<file path="config.mk">
export PLATFORM = ihp-sg13g2
export DESIGN_NAME = fib_consumer_flat
export DESIGN_NICKNAME = d
export VERILOG_FILES = /design/src/rtl/fib_if.sv /design/src/rtl/fib_consumer.sv /design/src/flat_wrapper.sv
export SDC_FILE = /design/constraint.sdc
export NUM_CORES = 1
export LEC_CHECK = 0
export ABC_AREA = 1
export ABC_CLOCK_PERIOD_IN_PS = 2050
export BUFFER_PORTS_ARGS = -buffer_cell sg13g2_buf_1
export CORE_UTILIZATION = 58
export CTS_CLUSTER_SIZE = 6
export DETAILED_ROUTE_END_ITERATION = 6
export HOLD_SLACK_MARGIN = 0.06
export PLACE_DENSITY = 0.83
export SETUP_SLACK_MARGIN = 0.4
export SKIP_LAST_GASP = 1
export SLEW_MARGIN = 25
export SYNTH_ARGS = -nofsm -noshare
export SYNTH_HDL_FRONTEND = slang
export SYNTH_SLANG_ARGS = --single-unit
</file>
<file path="constraint.sdc">
create_clock -name clock_2 -period 2.05 [get_ports clock_2]
set_input_delay 0.205 -clock clock_2 [delete_from_list [all_inputs] [get_ports clock_2]]
set_output_delay 0.205 -clock clock_2 [all_outputs]
set_load 0.03 [all_outputs]
</file>
<file path="src/rtl/fib_if.sv">
// Producer handshake between fib_consumer and a Fibonacci term source.
// The consumer requests with c_en; the producer answers with c_valid/c_data.
interface fib_if;
  logic        c_en;
  logic        c_valid;
  logic [15:0] c_data;

  modport master (output c_en, input c_valid, input c_data);
  modport slave  (input c_en, output c_valid, output c_data);
endinterface

</file>
<file path="src/rtl/fib_consumer.sv">
// Requests Fibonacci terms one at a time, checks each against a locally generated
// sequence, and reports mismatch/timeout status and counters for the run.
module fib_consumer #(
  parameter int unsigned COUNT   = 16,
  parameter int unsigned TIMEOUT = 8
) (
  input  logic        clock_2,
  input  logic        reset,
  fib_if.master       bus,
  input  logic        start,
  output logic        busy,
  output logic        done,
  output logic        error,
  output logic        timeout,
  output logic [7:0]  term_count,
  output logic [7:0]  err_count,
  output logic [15:0] last_value
);

  typedef enum logic [2:0] {
    ST_IDLE  = 3'd0,
    ST_REQ   = 3'd1,
    ST_WAIT  = 3'd2,
    ST_CHECK = 3'd3,
    ST_DONE  = 3'd4
  } state_t;

  localparam int unsigned TLIM        = TIMEOUT - 1;
  localparam logic [7:0]  TIMER_LIMIT = TLIM[7:0];
  localparam logic [7:0]  COUNT_V     = COUNT[7:0];

  state_t      state_r, state_s;
  logic [7:0]  timer_r, timer_s;
  logic [7:0]  term_r, term_s, term_inc_s;
  logic [7:0]  errc_r, errc_s;
  logic        error_r, error_s;
  logic        tmo_r, tmo_s;
  logic [15:0] last_r, last_s;
  logic [15:0] exp_a_r, exp_a_s;
  logic [15:0] exp_b_r, exp_b_s;
  logic        c_en_r, busy_r, done_r;

  // Next-state and datapath update for every FSM state
  always_comb begin
    state_s    = state_r;
    timer_s    = timer_r;
    term_s     = term_r;
    term_inc_s = term_r + 8'd1;
    errc_s     = errc_r;
    error_s    = error_r;
    tmo_s      = tmo_r;
    last_s     = last_r;
    exp_a_s    = exp_a_r;
    exp_b_s    = exp_b_r;
    case (state_r)
      ST_IDLE, ST_DONE: begin
        if (start) begin
          state_s = ST_REQ;
          timer_s = 8'd0;
          term_s  = 8'd0;
          errc_s  = 8'd0;
          error_s = 1'b0;
          tmo_s   = 1'b0;
          last_s  = 16'd0;
          exp_a_s = 16'd0;
          exp_b_s = 16'd1;
        end else begin
          state_s = state_r;
        end
      end
      ST_REQ: begin
        state_s = ST_WAIT;
        timer_s = 8'd0;
      end
      ST_WAIT: begin
        // a valid arriving on the final wait cycle still beats the timeout
        if (bus.c_valid) begin
          last_s  = bus.c_data;
          state_s = ST_CHECK;
        end else if (timer_r == TIMER_LIMIT) begin
          tmo_s   = 1'b1;
          state_s = ST_DONE;
        end else begin
          timer_s = timer_r + 8'd1;
        end
      end
      ST_CHECK: begin
        if (last_r != exp_a_r) begin
          error_s = 1'b1;
          if (errc_r != 8'hFF) begin
            errc_s = errc_r + 8'd1;
          end else begin
            errc_s = errc_r;
          end
        end else begin
          error_s = error_r;
        end
        exp_a_s = exp_b_r;
        exp_b_s = exp_a_r + exp_b_r;
        term_s  = term_inc_s;
        if (term_inc_s == COUNT_V) begin
          state_s = ST_DONE;
        end else begin
          state_s = ST_REQ;
        end
      end
      default: begin
        state_s = ST_IDLE;
      end
    endcase
  end

  // State, datapath and output registers; outputs decode the next state
  always_ff @(posedge clock_2) begin
    if (!reset) begin
      state_r <= ST_IDLE;
      timer_r <= 8'd0;
      term_r  <= 8'd0;
      errc_r  <= 8'd0;
      error_r <= 1'b0;
      tmo_r   <= 1'b0;
      last_r  <= 16'd0;
      exp_a_r <= 16'd0;
      exp_b_r <= 16'd1;
      c_en_r  <= 1'b0;
      busy_r  <= 1'b0;
      done_r  <= 1'b0;
    end else begin
      state_r <= state_s;
      timer_r <= timer_s;
      term_r  <= term_s;
      errc_r  <= errc_s;
      error_r <= error_s;
      tmo_r   <= tmo_s;
      last_r  <= last_s;
      exp_a_r <= exp_a_s;
      exp_b_r <= exp_b_s;
      c_en_r  <= (state_s == ST_REQ);
      busy_r  <= (state_s == ST_REQ) || (state_s == ST_WAIT) || (state_s == ST_CHECK);
      done_r  <= (state_s == ST_DONE);
    end
  end

  assign bus.c_en   = c_en_r;
  assign busy       = busy_r;
  assign done       = done_r;
  assign error      = error_r;
  assign timeout    = tmo_r;
  assign term_count = term_r;
  assign err_count  = errc_r;
  assign last_value = last_r;

endmodule

</file>
<file path="src/flat_wrapper.sv">
// flat-port wrapper written by rule: the top's interface ports become plain ports
module fib_consumer_flat 
#(
  parameter int unsigned COUNT   = 16,
  parameter int unsigned TIMEOUT = 8
)
  (clock_2, reset, start, busy, done, error, timeout, term_count, err_count, last_value, bus_c_en, bus_c_valid, bus_c_data);
  fib_if bus_i ();
  input  logic clock_2;
  input  logic reset;
  input  logic start;
  output logic busy;
  output logic done;
  output logic error;
  output logic timeout;
  output logic [7:0] term_count;
  output logic [7:0] err_count;
  output logic [15:0] last_value;
  output wire logic [$bits(bus_i.c_en)-1:0] bus_c_en;
  input wire logic [$bits(bus_i.c_valid)-1:0] bus_c_valid;
  input wire logic [$bits(bus_i.c_data)-1:0] bus_c_data;
  assign bus_c_en = bus_i.c_en;
  assign bus_i.c_valid = bus_c_valid;
  assign bus_i.c_data = bus_c_data;
  fib_consumer #(.COUNT(COUNT), .TIMEOUT(TIMEOUT)) u_core (.clock_2(clock_2), .reset(reset), .bus(bus_i), .start(start), .busy(busy), .done(done), .error(error), .timeout(timeout), .term_count(term_count), .err_count(err_count), .last_value(last_value));
endmodule
</file>
Yosys cells after proc, flatten, opt, wreduce, memory -nomap -nowiden
Index checks and enable logic that the tools add are counted.
- bits in read-only memories: 0
- output and inout port bits: 37
- register bits: 80
- logic and storage cells: 73
- RAM bits: 0
- memories: 0
- bits in latches: 0
- input bits: 20
- div/mod/pow operators: 0
- shifts and indexed selects: 0
- reductions and logical operators: 13
- $lt $le $gt $ge: 0
- multipliers: 0
- $add $sub $neg: 4
- mux-type cells: 25
- bitwise gates (word level): 0
- equality and inequality tests: 19
- operators with widths (operator ; count):
    16-bit one-hot mux with 2 select lines ; 3
    16-bit 2-to-1 mux ; 3
    8-bit 2-to-1 mux ; 5
    8-bit one-hot mux with 2 select lines ; 2
    8-bit by 1-bit adder with 8-bit output (second input constant) ; 3
    8-bit one-hot mux with 3 select lines ; 1
    16-bit adder ; 1
    16-bit inequality test ; 1
    3-bit by 2-bit equality test with 1-bit output (second input constant) ; 4
    3-bit 2-to-1 mux ; 4
    3-bit one-hot mux with 4 select lines ; 1
    4-bit AND reduction ; 3
    8-bit by 3-bit equality test with 1-bit output (second input constant) ; 1
    8-bit by 5-bit equality test with 1-bit output (second input constant) ; 1
    2-bit inequality test (second input constant) ; 4
    8-bit inequality test (second input constant) ; 1
    3-bit by 1-bit equality test with 1-bit output (second input constant) ; 2
    3-bit equality test (second input constant) ; 2
    2-bit by 1-bit inequality test with 1-bit output (second input constant) ; 3
    3-bit AND reduction ; 2
    1-bit 2-to-1 mux ; 4
    1-bit one-hot mux with 2 select lines ; 2
    2-bit nonzero test ; 2
    3-bit logical NOT ; 1
    other kinds (4) ; 5

Logic depth before layout (Yosys ltp)
- depth in word-level cells: 7
- mapped depth: 20
- mapped depth without buffers: 20

Worst setup path after synthesis
No wires, ideal clock.
- kind: reg2reg
- from: register u_core.exp_a_r[0]
- to: register u_core.exp_b_r[14]
- stages on the path, launching flop included: 21
- setup time: 0.126 ns
- required time: 1.924 ns
- setup slack: 0.444 ns
- path buffers: 0
- data arrival time: 1.480 ns
- clock period less this slack: 1.606 ns
- cells stage by stage: dfrbpq_1 > nand2_2 > o21ai_1 > nand2_2 > nand2_2 > nand2_2 > nand2_2 > nand2_2 > nand2_2 > nand3_1 > nand2_2 > nand3_1 > nand2_2 > nand3_1 > nand2_2 > nand3_1 > nand2_2 > nand2_2 > nand2_2 > nand3_1 > a21oi_1
- word-level cells in the longest chain between the ends: 2
- RTL lines (element ; RTL line ; source):
    from (decl) ; fib_consumer.sv:39 ; logic [15:0] exp_a_r, exp_a_s;
    from (signal assigned) ; fib_consumer.sv:136 ; exp_a_r <= exp_a_s;
    16-bit adder ; fib_consumer.sv:99 ; exp_b_s = exp_a_r + exp_b_r;
    16-bit one-hot mux with 2 select lines ; fib_consumer.sv:55 ; case (state_r)
    to (signal assigned) ; fib_consumer.sv:137 ; exp_b_r <= exp_b_s;
    to (decl) ; fib_consumer.sv:40 ; logic [15:0] exp_b_r, exp_b_s;
Every way passes these cells.
A chain may end at the register's enable or synchronous reset.

Final worst setup path
- from: register u_core.exp_a_r[1]
- to: register u_core.exp_b_r[5]
Same word-level chain as after synthesis.

==> flow_metrics.env <==
export IMPL_rsz0062_at_grt="yes"
export IMPL_cp_required_ns=2.26
export IMPL_cellPowerDensity_nw_per_um2=365
export IMPL_cts_root_buf="buf_4"
export IMPL_syn_avg_cell_area_um2=14.4
export IMPL_synth_main_ff_cell="dfrbpq_1"
export IMPL_fillerInstances=601
export IMPL_synth_top_area_share_pct=49.9
export IMPL_antenna_found_initial=0
export IMPL_outcome="finished, violations left"
export IMPL_groute_usage_overall_pct=10.1
export IMPL_drive_gt1_share_pct=7.72
export IMPL_drtIter0Drc=449
export IMPL_cap_violations=0
export IMPL_slowest_delay_ns=0.20
export IMPL_start_util_pct=59.4
export IMPL_drt_pass1_iterations=5
export IMPL_grt_pass1_wl_mm=26.1
export IMPL_dieWidth_um=151
export IMPL_cp_start_kind="flip-flop"
export IMPL_die_h_um=151
export IMPL_hold_class="input port to flip-flop"
export IMPL_violations="fanout limit"
export IMPL_finalWirelength_mm=16.9
export IMPL_grt_pass1_vias=4164
export IMPL_path_clk_slew_ns=0.04
export IMPL_synthCells=540
export IMPL_setup_viol=0
export IMPL_taps=0
export IMPL_netlist_area_um2=7760
export IMPL_ys_seq_elements=79
export IMPL_num_antenna_cells=0
export IMPL_ant_nets=0
export IMPL_clock_latency_ns=0.33
export IMPL_vias=4494
export IMPL_synth_top_area_cell="dfrbpq_1"
export IMPL_crit_slowest_cell="dfrbpq_2"
export IMPL_slew_limit_headroom_pct=86.8
export IMPL_clock_fmax_ghz=0.535
export IMPL_ys_warn_count=1
export IMPL_worst_setup_path_end_kind="flip-flop"
export IMPL_clock_skew_ns=0.00292
export IMPL_drv_fanout=1
export IMPL_cts_buffers=17
export IMPL_timing_critical_path_mode_cell="buf_1"
export IMPL_detail_route_wl_per_cell_um=21.7
export IMPL_htreeDepth=4
export IMPL_crit_fanout=3
export IMPL_crit_buf_inv=13
export IMPL_cts_sinks=79
export IMPL_final_util_pct=75.9
export IMPL_io_pins=57
export IMPL_rrSetupSlack_ns=0.18
export IMPL_setup_tns_ns=0
export IMPL_gp_congestion=0.529
export IMPL_min_period_over_period_pct=91.2
export IMPL_place_area_um2=8790
export IMPL_dieArea_um2=22700
export IMPL_clockBufferDepth=2
export IMPL_slew_viol_final=0
export IMPL_final_common_cell="buf_1"
export IMPL_nNetsFinal=798
export IMPL_drc_errors=0
export IMPL_crit_type="flip-flop to flip-flop"
export IMPL_core_um2=13100
export IMPL_final_area_um2=9910
export IMPL_hpwlAfterDp_mm=11.6
export IMPL_hold_viol=0
export IMPL_path_delay_family="buffers and inverters"
export IMPL_yosysUniqueCellTypes=25
export IMPL_arrival_ns=2.08
export IMPL_crit_chain="nor2_2 -> o21ai_1 -> buf_1 -> nand2_2 -> nand2_2 -> nand2_2 -> nand3_1 -> nand3_1 -> buf_1 -> buf_1 -> buf_1 -> buf_1 -> buf_2 -> buf_1 -> buf_1 -> buf_1 -> buf_1 -> buf_1 -> buf_1 -> buf_1 -> nand3b_1 -> a21oi_1"
export IMPL_fp_row_count=30
export IMPL_vdd_drop_max_mv=14.4
export IMPL_grt_start_max_net_pins=17
export IMPL_synthTopCellsByArea="dfrbpq_1, nand2_1, nor2_1"
export IMPL_most_common_layout_cells="buf_1, tiehi, nand2_1, dfrbpq_1, nor2_1"
export IMPL_portBuffers=56
export IMPL_vias_per_cell=5.78
export IMPL_ys_seq_area_share_pct=49.9
export IMPL_cts_tree="built"
export IMPL_gr_total_overflow=0
export IMPL_areaGrowthSynthToFinish_pct=27.8
export IMPL_finalCriticalPeriod_ns=1.87
export IMPL_leakagePower_nw=245
export IMPL_tightest_slew_ns=0.332
==> tightest hold or removal path, stage by stage <==
cell and delay [ns]:
buf_1 0.06, a21oi_1 0.07, nor2_1 0.04
==> where the power goes <==
part           switching [mW]  internal [mW]  total, mW
sequential             0.0465           2.18       2.23
clock                   0.387          0.589      0.976
combinational           0.290          0.125      0.415
==> per-stage QoR <==
step / instances / worst slack (ns) / hold WS, ns / power, mW
2_1_floorplan: 618 / 0.444 / 0.265 / 2.50
3_3_place_gp: 682 / 0.341 / 0.280 / 2.62
3_5_place_dp: 682 / 0.271 / 0.286 / 2.63
4_1_cts: 759 / 0.375 / 0.0612 / 3.62
5_1_grt: 777 / 0.0612 / 0.0631 / 3.75
6_report: 777 / 0.181 / 0.0777 / 3.62
==> final cells by class <==
type	count	area, um^2	area share [%]
Sequential cell	79	3880	39.1
Multi-Input combinational cell	377	3420	34.5
Timing Repair Buffer	161	1300	13.1
Tie cell	79	573	5.78
Clock buffer	17	392	3.95
Inverter	63	347	3.50
Clock inverter	1	5.44	0.0549
==> Yosys cell counts (5+ instances only) <==
cell	n
nor3_1	17
a22oi_1	18
buf_1	19
dfrbpq_1	79
nand3b_1	7
a21oi_1	55
nand3_1	27
a221oi_1	5
nand2_2	19
inv_1	62
nor2_1	74
or2_1	5
xnor2_1	9
xor2_1	8
nand2_1	79
nor2b_1	6
o21ai_1	31
nand4_1	5
==> state kept, by name, summed over array words and instances, names as in the netlist <==
register           cells
u_core.error           1
u_core.timeout         1
u_core.term_count      8
u_core.err_count       8
u_core.exp_a_r        16
u_core.exp_b_r        16
u_core.busy            1
u_core.last_value     16
u_core.state_r         3
u_core.timer_r         8
u_core.bus.c_en        1
==> cells by family after synthesis <==
kind of cell	count (synthesis)	synth area share (%)
and+or+nand+nor	250	26.8
AOI/OAI and AO/OA	110	13.7
buffers and inverters	83	6.41
DFF	79	49.9
xor gates and xnor gates	17	3.18
other	1	0.0935
==> final timing paths <==
check / start / endpoint / cells after the start
setup / recovery: u_core.exp_a_r[1] / u_core.exp_b_r[5] / 22
hold reg to reg: u_core.timer_r[2] / u_core.timer_r[2] / 2
setup reg to reg: u_core.exp_a_r[1] / u_core.exp_b_r[5] / 22
hold / removal: bus_c_data[9] / u_core.last_value[9] / 3
==> what timing repair did <==
item	CTS	global route
hold endpoints to repair	8	4
setup buffers	51	14
hold buffers	8	4
endpoints found under the setup margin	2	19
pin swaps	7	14
gates resized for setup	7	15
==> routing by layer <==
layer   part of all wire (%)  global-route usage (%)  up-vias  wire [um]
Metal5                     0                       0        -          0
Metal1                     -                       -     2242          -
Metal4                   7.9                   0.775        0       1330
Metal3                    39                    13.9      250       6610
Metal2                    53                    27.3     2002       8930
Note: power is estimated with default switching activity, not from simulation.
